===== src/rtl/core_mem_port.sv =====
// Per-core request adapter in front of the 4-core shared-RAM arbiter: takes one
// load/store at a time, waits for grant, counts RAM latency and returns one response.
module core_mem_port #(
  parameter int RD_LAT  = 2,
  parameter int GAP_CYC = 2,
  parameter int TIMEOUT = 64
) (
  input  logic       clk,
  input  logic       rst,
  input  logic       req_valid,
  output logic       req_ready,
  input  logic       req_we,
  input  logic [7:0] req_addr,
  input  logic [7:0] req_wdata,
  output logic       resp_valid,
  output logic [7:0] resp_rdata,
  output logic       resp_err,
  output logic       mem_rden,
  output logic       mem_wren,
  output logic [7:0] mem_addr,
  output logic [7:0] mem_din,
  input  logic       mem_acq,
  input  logic [7:0] mem_dq
);

  typedef enum logic [2:0] {
    IDLE = 3'd0,
    ARB  = 3'd1,
    LAT  = 3'd2,
    RESP = 3'd3,
    GAP  = 3'd4
  } state_t;

  localparam logic [15:0] TO_LIMIT = 16'(TIMEOUT);
  localparam logic [2:0]  LAT_LAST = 3'(RD_LAT);
  localparam logic [7:0]  GAP_LAST = 8'(GAP_CYC - 1);
  localparam bit          NO_GAP   = (GAP_CYC == 0);

  state_t      state_r;
  state_t      state_s;
  logic        we_r;
  logic [7:0]  addr_r;
  logic [7:0]  wdata_r;
  logic [7:0]  data_r;
  logic        err_r;
  logic [15:0] wait_r;
  logic [2:0]  lat_r;
  logic [7:0]  gap_r;

  logic        accept_s;
  logic        timeout_s;
  logic        lat_done_s;
  logic [15:0] wait_inc_s;
  logic        nxt_we_s;
  logic [7:0]  nxt_addr_s;
  logic [7:0]  nxt_wdata_s;
  logic        nxt_busy_s;

  // Next-state decode; a grant in the same cycle as the timeout takes priority.
  always_comb begin
    state_s     = state_r;
    accept_s    = 1'b0;
    timeout_s   = 1'b0;
    lat_done_s  = 1'b0;
    wait_inc_s  = (wait_r == 16'hFFFF) ? wait_r : (wait_r + 16'd1);
    case (state_r)
      IDLE: begin
        if (req_valid) begin
          accept_s = 1'b1;
          state_s  = ARB;
        end else begin
          state_s = IDLE;
        end
      end
      ARB: begin
        if (mem_acq) begin
          state_s = LAT;
        end else if ((TO_LIMIT != 16'd0) && (wait_inc_s == TO_LIMIT)) begin
          timeout_s = 1'b1;
          state_s   = RESP;
        end else begin
          state_s = ARB;
        end
      end
      LAT: begin
        if (lat_r == LAT_LAST) begin
          lat_done_s = 1'b1;
          state_s    = RESP;
        end else begin
          state_s = LAT;
        end
      end
      RESP: begin
        if (NO_GAP) begin
          state_s = IDLE;
        end else begin
          state_s = GAP;
        end
      end
      GAP: begin
        if (gap_r == GAP_LAST) begin
          state_s = IDLE;
        end else begin
          state_s = GAP;
        end
      end
      default: state_s = IDLE;
    endcase
    nxt_we_s    = accept_s ? req_we    : we_r;
    nxt_addr_s  = accept_s ? req_addr  : addr_r;
    nxt_wdata_s = accept_s ? req_wdata : wdata_r;
    nxt_busy_s  = (state_s == ARB) || (state_s == LAT);
  end

  // State, request latches and the wait/latency/gap counters.
  always_ff @(posedge clk) begin
    if (rst) begin
      state_r <= IDLE;
      we_r    <= 1'b0;
      addr_r  <= 8'd0;
      wdata_r <= 8'd0;
      data_r  <= 8'd0;
      err_r   <= 1'b0;
      wait_r  <= 16'd0;
      lat_r   <= 3'd0;
      gap_r   <= 8'd0;
    end else begin
      state_r <= state_s;
      if (accept_s) begin
        we_r    <= req_we;
        addr_r  <= req_addr;
        wdata_r <= req_wdata;
        data_r  <= 8'd0;
        err_r   <= 1'b0;
        wait_r  <= 16'd0;
      end else if (state_r == ARB) begin
        wait_r <= wait_inc_s;
        err_r  <= timeout_s;
      end else if (lat_done_s && !we_r) begin
        data_r <= mem_dq;
      end
      if ((state_r == ARB) && mem_acq) begin
        lat_r <= 3'd1;
      end else if ((state_r == LAT) && !lat_done_s) begin
        lat_r <= lat_r + 3'd1;
      end
      if (state_r == RESP) begin
        gap_r <= 8'd0;
      end else if (state_r == GAP) begin
        gap_r <= gap_r + 8'd1;
      end
    end
  end

  // Registered port outputs; the arbiter side tracks the state being entered.
  always_ff @(posedge clk) begin
    if (rst) begin
      req_ready  <= 1'b1;
      mem_rden   <= 1'b0;
      mem_wren   <= 1'b0;
      mem_addr   <= 8'd0;
      mem_din    <= 8'd0;
      resp_valid <= 1'b0;
      resp_rdata <= 8'd0;
      resp_err   <= 1'b0;
    end else begin
      req_ready  <= (state_s == IDLE);
      mem_rden   <= nxt_busy_s && !nxt_we_s;
      mem_wren   <= nxt_busy_s && nxt_we_s;
      mem_addr   <= (state_s != IDLE) ? nxt_addr_s  : 8'd0;
      mem_din    <= (state_s != IDLE) ? nxt_wdata_s : 8'd0;
      resp_valid <= (state_r == RESP);
      resp_rdata <= (state_r == RESP) ? data_r : 8'd0;
      resp_err   <= (state_r == RESP) && err_r;
    end
  end

endmodule


===== config.mk =====
export PLATFORM = ihp-sg13g2
export DESIGN_NAME = core_mem_port
export DESIGN_NICKNAME = d
export VERILOG_FILES = /design/src/rtl/core_mem_port.sv
export SDC_FILE = /design/constraint.sdc
export NUM_CORES = 1
export LEC_CHECK = 0
export BUFFER_PORTS_ARGS = -buffer_cell sg13g2_buf_2
export CAP_MARGIN = 20
export CORE_ASPECT_RATIO = 0.9
export CORE_MARGIN = 20
export CORE_UTILIZATION = 45
export CTS_BUF_LIST = sg13g2_buf_4 sg13g2_buf_8 sg13g2_buf_16
export DETAILED_ROUTE_END_ITERATION = 16
export PLACE_DENSITY = 0.67
export SLEW_MARGIN = 0
export SYNTH_ARGS = -nofsm -noshare
export SYNTH_HDL_FRONTEND = slang
export SYNTH_SLANG_ARGS = --single-unit

===== constraint.sdc =====
create_clock -name clk -period 2 [get_ports clk]
set_input_delay 0.2 -clock clk [delete_from_list [all_inputs] [get_ports clk]]
set_output_delay 0.2 -clock clk [all_outputs]
set_load 0.01 [all_outputs]

==> results of run 1 <==
[power by group through the flow]
stage	Sequential, mW	Combinational (mW)	Clock [mW]
finish	2.38	0.208	1.78
global route	2.38	0.233	1.89
CTS	2.38	0.208	1.81
detailed placement	2.40	0.176	0
global placement	2.40	0.174	0
floorplan	2.40	0.112	0
[layout by cell type, fill, tap and decap left out]
cell and count:
a22oi_1 1, dfrbpq_1 85, nor4_2 2, buf_1 18, nand3b_1 3, or4_1 1
inv_1 21, xnor2_1 2, or2_1 1, nor2_2 1, a21o_1 3, nor2_1 24
nor3_1 13, nor2b_2 1, nor2b_1 21, o21ai_1 10, a21oi_2 1, buf_2 57
nand4_1 8, nor4_1 6, nand2b_1 13, and2_1 18, xor2_1 8, tiehi 85
dlygate4sd3_1 26, nand2_1 51, a21oi_1 40, buf_4 1, and3_1 3, mux2_1 2
and4_2 1, buf_16 16, and4_1 5, nand3_1 5
[cells by family (layout without fill, tap and decap cells)]
logic type / Yosys count / count (layout) / synth area share
flip-flops: 85 / 85 / 0.623
AND/OR/NAND/NOR: 177 / 177 / 0.238
multiplexers: 2 / 2 / 0.00543
buffers and inverters: 25 / 139 / 0.0331
XOR/XNOR: 10 / 10 / 0.0217
other: 1 / 85 / 0.00109
AO/OA/AOI/OAI: 55 / 55 / 0.0774
[cell type report]
cell class                 instances  area [um2]
multi-input combinational        244        2290
inverter                          10        54.4
tie                               85         617
sequential                        85        4160
timing repair buffer             101        1070
clock inverter                    11        59.9
fill                             679        5050
clock buffer                      17         740
[worst max-delay path: stages (launching register included)]
cell,delay [ns]
dfrbpq_1,0.23
buf_1,0.15
nand2b_1,0.12
nor4_1,0.26
nor2b_2,0.22
buf_1,0.18
nand2_1,0.10
a21oi_1,0.09
[worst paths after layout]
path / to / cells past startpoint
worst max-delay path: data_r[2] / 7
worst min-delay path: lat_r[1] / 3
worst max register to register: data_r[2] / 7
worst min register to register: resp_rdata[0] / 1
[state kept, by name, indices dropped and copies added (netlist names)]
register,flops
wait_r,16
addr_r,8
data_r,8
gap_r,8
mem_addr,8
mem_din,8
resp_rdata,8
wdata_r,8
lat_r,3
state_r,3
err_r,1
mem_rden,1
mem_wren,1
req_ready,1
resp_err,1
resp_valid,1
we_r,1
[metal layers]
metal / track usage / part of all wire
Metal2: 0.146 / 0.53
Metal3: 0.101 / 0.46
Metal4: 0 / 0.012
Metal5: 0 / 0
[metrics by stage]
| stage | setup WS [ns] | power, mW | util | area, um2 |
|---|---|---|---|---|
| 3_5_place_dp | 0.563 | 2.58 | 0.553 | 7770 |
| 2_1_floorplan | 0.841 | 2.52 | - | 7290 |
| 5_1_grt | 0.427 | 4.50 | 0.640 | 8990 |
| 3_3_place_gp | 0.656 | 2.57 | 0.553 | 7770 |
| 4_1_cts | 0.552 | 4.40 | 0.640 | 8990 |
| 6_report | 0.528 | 4.36 | 0.640 | 8990 |
==> results.cfg, run 1 <==
[run_status]
status = complete, but fails checks
violations = fanout limit

[die]
start_util = 0.475
die_area_um2 = 26200
core_um2 = 14000
die_h_um = 156
pin_count = 58
tapCellCount = 0
die-width_um = 168
rows = 29

[place]
port_buffers = 57
dp_hpwl_mm = 8.30
place_congestion = 0.505
dp.cells = 499

[sta]
clock.fmax_ghz = 0.680
fin_skew_ns = 0.00741
layout_min_cycle_time_ns = 1.47
drv_fanout = 1
rsz0062_at_grt = no
finalHoldViolCount = 0
hold_slack_ns = 0.0200
tightestPinTransition_ns = 0.378
finalMaxSlewViolations = 0
min_period_over_period = 0.736
setup-tns-final_ns = 0
setup_violations = 0
maxSlewHeadroom = 0.849

[detailed_routing]
wl_per_cell_um = 20.5
metal2_length_mm = 5.96
vias = 2785
first_iter_violations = 148
wl_metal3_mm = 5.25
wirelength_mm = 11.3
final_antenna_net_count = 0
firstDrtPassIters = 4
wl_metal4_um = 133
drc = 0
via_per_inst = 5.04

[grt]
grt_usage = 0.0604
grt_max_degree = 17
grt_pass1_vias = 2938
antenna_found_initial = 0
grt_pass1_wl_mm = 18.0
gr-total-overflow = 0

[synth]
yosys_warnings = 1
synth_common_cells = 85 x dfrbpq_1, 51 x nand2_1, 40 x a21oi_1, 24 x nor2_1, 21 x nor2b_1
yosys.cell_count.top_type = dfrbpq_1
syn_area_per_cell_um2 = 18.8
ys_seq_area_frac = 0.623
ys_types = 33
synth_area_um2 = 6680
synth_top_area_frac = 0.623
synth_cells = 355
synth_ff_type = dfrbpq_1
synth-seq-cells = 85
yosys.area.top_type = dfrbpq_1
netlist_top_cells_area = dfrbpq_1 62%, nand2_1 5.5%, a21oi_1 5.4%

[setup_path]
crit_start = state_r[2]
r2r_slack_ns = 0.53
criticalPathCategory = reg2reg
end_kind = flop
arrival_ns = 1.79
worstPathRequired_ns = 2.32
critPathLaunchType = flop
r2r-start = state_r[2]
path_max_fanout = 8

[clocking]
postCtsSetupBuffers = 0
clock_latency_ns = 0.46
postCtsHoldBufs = 26
cts_tree = done
numCtsBuffers = 17
post_cts_resize_count = 0
htreeDepth = 4
clk_pin_slew_worst_paths_ns = 0.04
cts-root-buf = buf_4
clock-sinks = 85
clockBufferDepth = 2

[power]
leakagePower_nw = 375
switching_share = 0.154
combPwrFrac = 0.048
seq_power_share = 0.544
powerDensity_nw_per_um2 = 485
clockPowerShare = 0.408
max-vdd-ir-drop_mv = 3.85
power_switching_uw = 671
intPower_mw = 3.69

[final_layout]
final_cells = 553
fin_nets = 573
area_delta_synth_final_pct = 34.7
drive_above_1_share = 0.145
diodes = 0

[min_path]
min_from = mem_acq
min_path_type = in2reg

[job]
max_cap_viol_count = 0
No activity file was read; power rests on OpenSTA's default activity.
==> run 2: changes to the inputs <==
--- a/config.mk
+++ b/config.mk
@@ -5,6 +5,7 @@
 export SDC_FILE = /design/constraint.sdc
 export NUM_CORES = 1
 export LEC_CHECK = 0
+export ABC_AREA = 1
 export BUFFER_PORTS_ARGS = -buffer_cell sg13g2_buf_2
 export CAP_MARGIN = 20
 export CORE_ASPECT_RATIO = 0.9
@@ -12,7 +13,7 @@
 export CORE_UTILIZATION = 45
 export CTS_BUF_LIST = sg13g2_buf_4 sg13g2_buf_8 sg13g2_buf_16
 export DETAILED_ROUTE_END_ITERATION = 16
-export PLACE_DENSITY = 0.67
+export PLACE_DENSITY = 0.7
 export SLEW_MARGIN = 0
 export SYNTH_ARGS = -nofsm -noshare
 export SYNTH_HDL_FRONTEND = slang
==> constraint.sdc (replaced) <==
create_clock -name clk -period 1.3 [get_ports clk]
set_input_delay 0.13 -clock clk [delete_from_list [all_inputs] [get_ports clk]]
set_output_delay 0.13 -clock clk [all_outputs]
set_load 0.01 [all_outputs]
==> results.cfg, run 2 <==
[run_status]
violations = fanout limit, setup timing
status = complete, but fails checks

[clocking]
cts-root-buf = buf_4
clock_latency_ns = 0.46
htreeDepth = 4
clock-sinks = 85
clk_pin_slew_worst_paths_ns = 0.04
cts_tree = done
numCtsBuffers = 17
clockBufferDepth = 2

[detailed_routing]
first_iter_violations = 110
firstDrtPassIters = 5
final_antenna_net_count = 0
wl_per_cell_um = 18.5
vias = 3065
drc = 0
via_per_inst = 4.75
wirelength_mm = 12.0

[setup_path]
worst_path_largest_cell_delay_ns = 0.19
critPathLaunchType = flop
r2r_slack_ns = -0.09
path_cells = nand3_1, nor3_2, nand4_1, nor3_2, nand4_1, nor3_2, inv_2, buf_4, a21oi_1
slowest_stage = dfrbpq_1
path_max_fanout = 4
criticalPathCategory = reg2reg
r2r-start = wait_r[2]
end_kind = flop
worstPathRequired_ns = 1.63
r2r_cells = 9
arrival_ns = 1.72
reg2reg_to = wait_r[1]
critPathMostFrequentCell = nor3_2

[final_layout]
largest_reg_flops = 16
final_common_cell = tiehi
area_delta_synth_final_pct = 44.3
largest-register = wait_r
diodes = 0
final_core_util = 0.690
fin_nets = 661
final_cell_mix = 85 x tiehi, 82 x dfrbpq_1, 74 x inv_1
fillers = 668
drive_above_1_share = 0.205
final_cells = 645

[place]
port_buffers = 57
place_congestion = 0.497
dp.cells = 581
dp_slack_ns = -0.108
dp_hpwl_mm = 8.56

[synth]
ys_seq_area_frac = 0.620
synth_common_cells = 85 x dfrbpq_1, 60 x inv_1, 43 x nor2_1, 41 x o21ai_1, 40 x a21oi_1
yosys.area.top_type = dfrbpq_1
synth-seq-cells = 85
syn_area_per_cell_um2 = 17.2
yosys_warnings = 1
netlist_top_cells_area = dfrbpq_1 62%, o21ai_1 5.5%, a21oi_1 5.4%
synth_top_area_frac = 0.620
synth_area_um2 = 6720
yosys.cell_count.top_type = dfrbpq_1
ys_types = 24
synth_ff_type = dfrbpq_1
synth_cells = 391

[power]
power_switching_mw = 1.16
combPwrFrac = 0.070
seq_power_share = 0.534
powerDensity_nw_per_um2 = 723
clockPowerShare = 0.396
intPower_mw = 5.85
leakagePower_nw = 340
max-vdd-ir-drop_mv = 12.3
switching_share = 0.165

[min_path]
min_path_cells = 4
min_from = req_valid
whs_endpoint = wdata_r[1]
min_path_type = in2reg

[sta]
finalHoldViolCount = 0
setup_violations = 36
tightestPinTransition_ns = 0.331
hold_slack_ns = 0.0559
rsz0062_at_grt = yes
setup-tns-final_ns = -2.29
finalMaxSlewViolations = 0
fin_skew_ns = 0.00966
clock.fmax_ghz = 0.721
setup_slack_ns = -0.0879
drv_fanout = 1
maxSlewHeadroom = 0.868
min_period_over_period = 1.07
layout_min_cycle_time_ns = 1.39

[grt]
grt_usage = 0.0625
grt_max_degree = 17
grt_pass1_wl_mm = 18.6
grt_pass1_vias = 3143
antenna_found_initial = 0
gr-total-overflow = 0

[die]
die_area_um2 = 26300
tapCellCount = 0
rows = 29
die-width_um = 169
pin_count = 58
die_h_um = 156
start_util = 0.478
core_um2 = 14000

[job]
max_cap_viol_count = 0
## run 2: cell type report
type                            instances  area [um2]  area share
Clock buffer                           17         740      0.0764
Clock inverter                         15        81.6     0.00843
Inverter                               61         336      0.0346
Multi-Input combinational cell        229        2200       0.227
Sequential cell                        85        4170       0.430
Tie cell                               85         617      0.0637
Timing Repair Buffer                  153        1540       0.159
## run 2: worst max path at each step
stage / from / cells past startpoint / slack, ns / endpoint
after global routing: wait_r[2] / 9 / -0.19 / wait_r[1]
after floorplan: wait_r[1] / 9 / -0.12 / wait_r[2]
after CTS: wait_r[2] / 9 / -0.08 / wait_r[13]
final: wait_r[2] / 9 / -0.09 / wait_r[1]
after global placement: wait_r[1] / 11 / -0.06 / mem_din[2]
after detailed placement: wait_r[0] / 11 / -0.11 / mem_din[7]
## run 2: timing repair
item                                    4_1_cts  5_1_grt
hold buffers                                 26        0
pin swaps                                     6        8
endpoints found under the setup margin       45       40
resized for setup                             9       18
hold endpoints to repair                     51        0
setup buffers                                 3        3
## run 2: cell families after synthesis
family          synth area share
buf+inv                   0.0686
xor+xnor                  0.0108
compound gates             0.133
simple gates               0.166
flops                      0.620
other cells              0.00108
## run 2: through the flow
step	power, mW	instance area (um2)
6_report	7.00	9690
4_1_cts	7.04	9590
3_3_place_gp	4.18	8260
5_1_grt	7.22	9690
3_5_place_dp	4.19	8260
2_1_floorplan	4.01	7340
## run 2: per-layer routing
| metal | GRT usage | vias to the layer above | wire [um] |
|---|---|---|---|
| Metal1 | - | 1746 | - |
| Metal2 | 0.170 | 1282 | 7090 |
| Metal3 | 0.0903 | 37 | 4670 |
| Metal4 | 0 | 0 | 201 |
| Metal5 | 0 | - | 0 |
## run 2: power groups by stage
stage	clock network [mW]	registers [mW]	logic, mW
finish	2.77	3.74	0.490
global route	2.93	3.74	0.546
detailed placement	0	3.78	0.412
global placement	0	3.77	0.406
floorplan	0	3.78	0.226
CTS	2.83	3.74	0.479
## run 2: worst max-delay path: cells and delay by family, from the launching register on
kind,cells,cell delay (ns)
flip-flops,1,0.19
AO/OA/AOI/OAI,1,0.08
buffers and inverters,2,0.16
AND/OR/NAND/NOR,6,0.81
==> run 3: changes to the inputs <==
--- a/config.mk
+++ b/config.mk
@@ -14,6 +14,7 @@
 export CTS_BUF_LIST = sg13g2_buf_4 sg13g2_buf_8 sg13g2_buf_16
 export DETAILED_ROUTE_END_ITERATION = 16
 export PLACE_DENSITY = 0.7
+export SETUP_SLACK_MARGIN = 0.5
 export SLEW_MARGIN = 0
 export SYNTH_ARGS = -nofsm -noshare
 export SYNTH_HDL_FRONTEND = slang
==> results.cfg, run 3 (synthesis results as in run 2) <==
[sta]
clock.fmax_ghz = 0.740
fin_skew_ns = 0.00893
layout_min_cycle_time_ns = 1.35
finalMaxSlewViolations = 0
tightestPinTransition_ns = 0.330
rsz0062_at_grt = yes
drv_fanout = 1
hold_slack_ns = 0.0319
finalHoldViolCount = 0
maxSlewHeadroom = 0.868
setup_slack_ns = -0.0520
setup_violations = 31
min_period_over_period = 1.04

[power]
leakagePower_nw = 311
max-vdd-ir-drop_mv = 17.0
powerDensity_nw_per_um2 = 668

[setup_path]
slowest_stage = dfrbpq_2
arrival_ns = 1.69
worstPathRequired_ns = 1.64
r2r_slack_ns = -0.05
critPathLaunchType = flop
worst_path_largest_cell_delay_ns = 0.20
path_cells = nand3_1, nor3_2, buf_2, xnor2_1, nand4_1, nor2_2, nand2_2, nand2_2, nor2_2, buf_8, buf_1, nor2b_2
path_max_fanout = 6
end_kind = flop
criticalPathCategory = reg2reg

[final_layout]
area_delta_synth_final_pct = 60.5
fillers = 511
final_cell_mix = 85 x tiehi, 78 x dfrbpq_1, 74 x buf_1
diodes = 0
design_area_um2 = 10800
largest-register = wait_r
drive_above_1_share = 0.339
largest_reg_flops = 16
fin_nets = 707
final_common_cell = tiehi

[detailed_routing]
wirelength_mm = 14.4
wl_per_cell_um = 20.9
vias = 3376
firstDrtPassIters = 4
drc = 0
first_iter_violations = 143
via_per_inst = 4.89
final_antenna_net_count = 0

[grt]
grt_pass1_wl_mm = 20.7
gr-total-overflow = 0
grt_usage = 0.0694
grt_pass1_vias = 3393
antenna_found_initial = 0
grt_max_degree = 17

[place]
dp_hpwl_mm = 8.65
port_buffers = 57
placed_area_um2 = 8310
place_congestion = 0.497

[clocking]
clk_pin_slew_worst_paths_ns = 0.04
clockBufferDepth = 2
htreeDepth = 4
cts-root-buf = buf_4
clock_latency_ns = 0.46
cts_tree = done
clock-sinks = 85
numCtsBuffers = 17

[die]
pin_count = 58
tapCellCount = 0
start_util = 0.478
die_h_um = 156
die_area_um2 = 26300
core_um2 = 14000
rows = 29
die-width_um = 169

[job]
max_cap_viol_count = 0

[run_status]
violations = fanout limit, setup timing
status = complete, but fails checks

[min_path]
min_path_type = in2reg
run 3: worst max-delay path, delay by kind of cell (launching register included):
kind | cells | cell delay [ns]
simple gates | 8 | 0.64
buf+inv | 3 | 0.30
flops | 1 | 0.20
xor+xnor | 1 | 0.10
run 3: power breakdown:
part           total (mW)  switching (mW)  internal, mW
clock network        2.78           0.873          1.91
logic               0.671           0.329         0.342
registers            3.75          0.0385          3.71
run 3: repair_timing:
item                                    CTS  global route
resized for setup                        83            43
endpoints found under the setup margin  109           112
hold buffers                             28             0
endpoints found under the hold margin    50             0
pin swaps                                24            16
gates cloned                              0             0
setup buffers                            37            24
run 3: area by class of cell:
| class | instances | area, um2 | area share |
|---|---|---|---|
| Sequential cell | 85 | 4180 | 0.388 |
| Multi-Input combinational cell | 229 | 2510 | 0.233 |
| Timing Repair Buffer | 199 | 2280 | 0.212 |
| Clock buffer | 17 | 740 | 0.0687 |
| Tie cell | 85 | 617 | 0.0572 |
| Inverter | 61 | 368 | 0.0342 |
| Clock inverter | 14 | 76.2 | 0.00707 |
run 3: metrics by stage:
step	total power, mW	cells	setup WS, ns	TNS (ns)	util
CTS	7.12	666	-0.0241	-0.161	0.733
floorplan	4.06	475	-0.115	-1.27	-
finish	7.20	690	-0.0520	-0.717	0.767
detailed placement	4.20	570	-0.0823	-1.07	0.592
global placement	4.19	570	-0.0602	-0.558	0.592
global route	7.42	690	-0.143	-3.57	0.767
run 3: routing by layer:
| layer | vias up | global-route usage | wire length, um |
|---|---|---|---|
| Metal4 | 0 | 0 | 358 |
| Metal1 | 1841 | - | - |
| Metal3 | 53 | 0.0981 | 5480 |
| Metal5 | - | 0 | 0 |
| Metal2 | 1482 | 0.191 | 8610 |
run 3: final timing paths:
check	depth (start not counted)	to	startpoint
setup / recovery	12	mem_addr[1]	wait_r[2]
hold / removal	4	addr_r[2]	rst
setup reg to reg	12	mem_addr[1]	wait_r[2]
hold reg to reg	2	resp_rdata[3]	data_r[3]
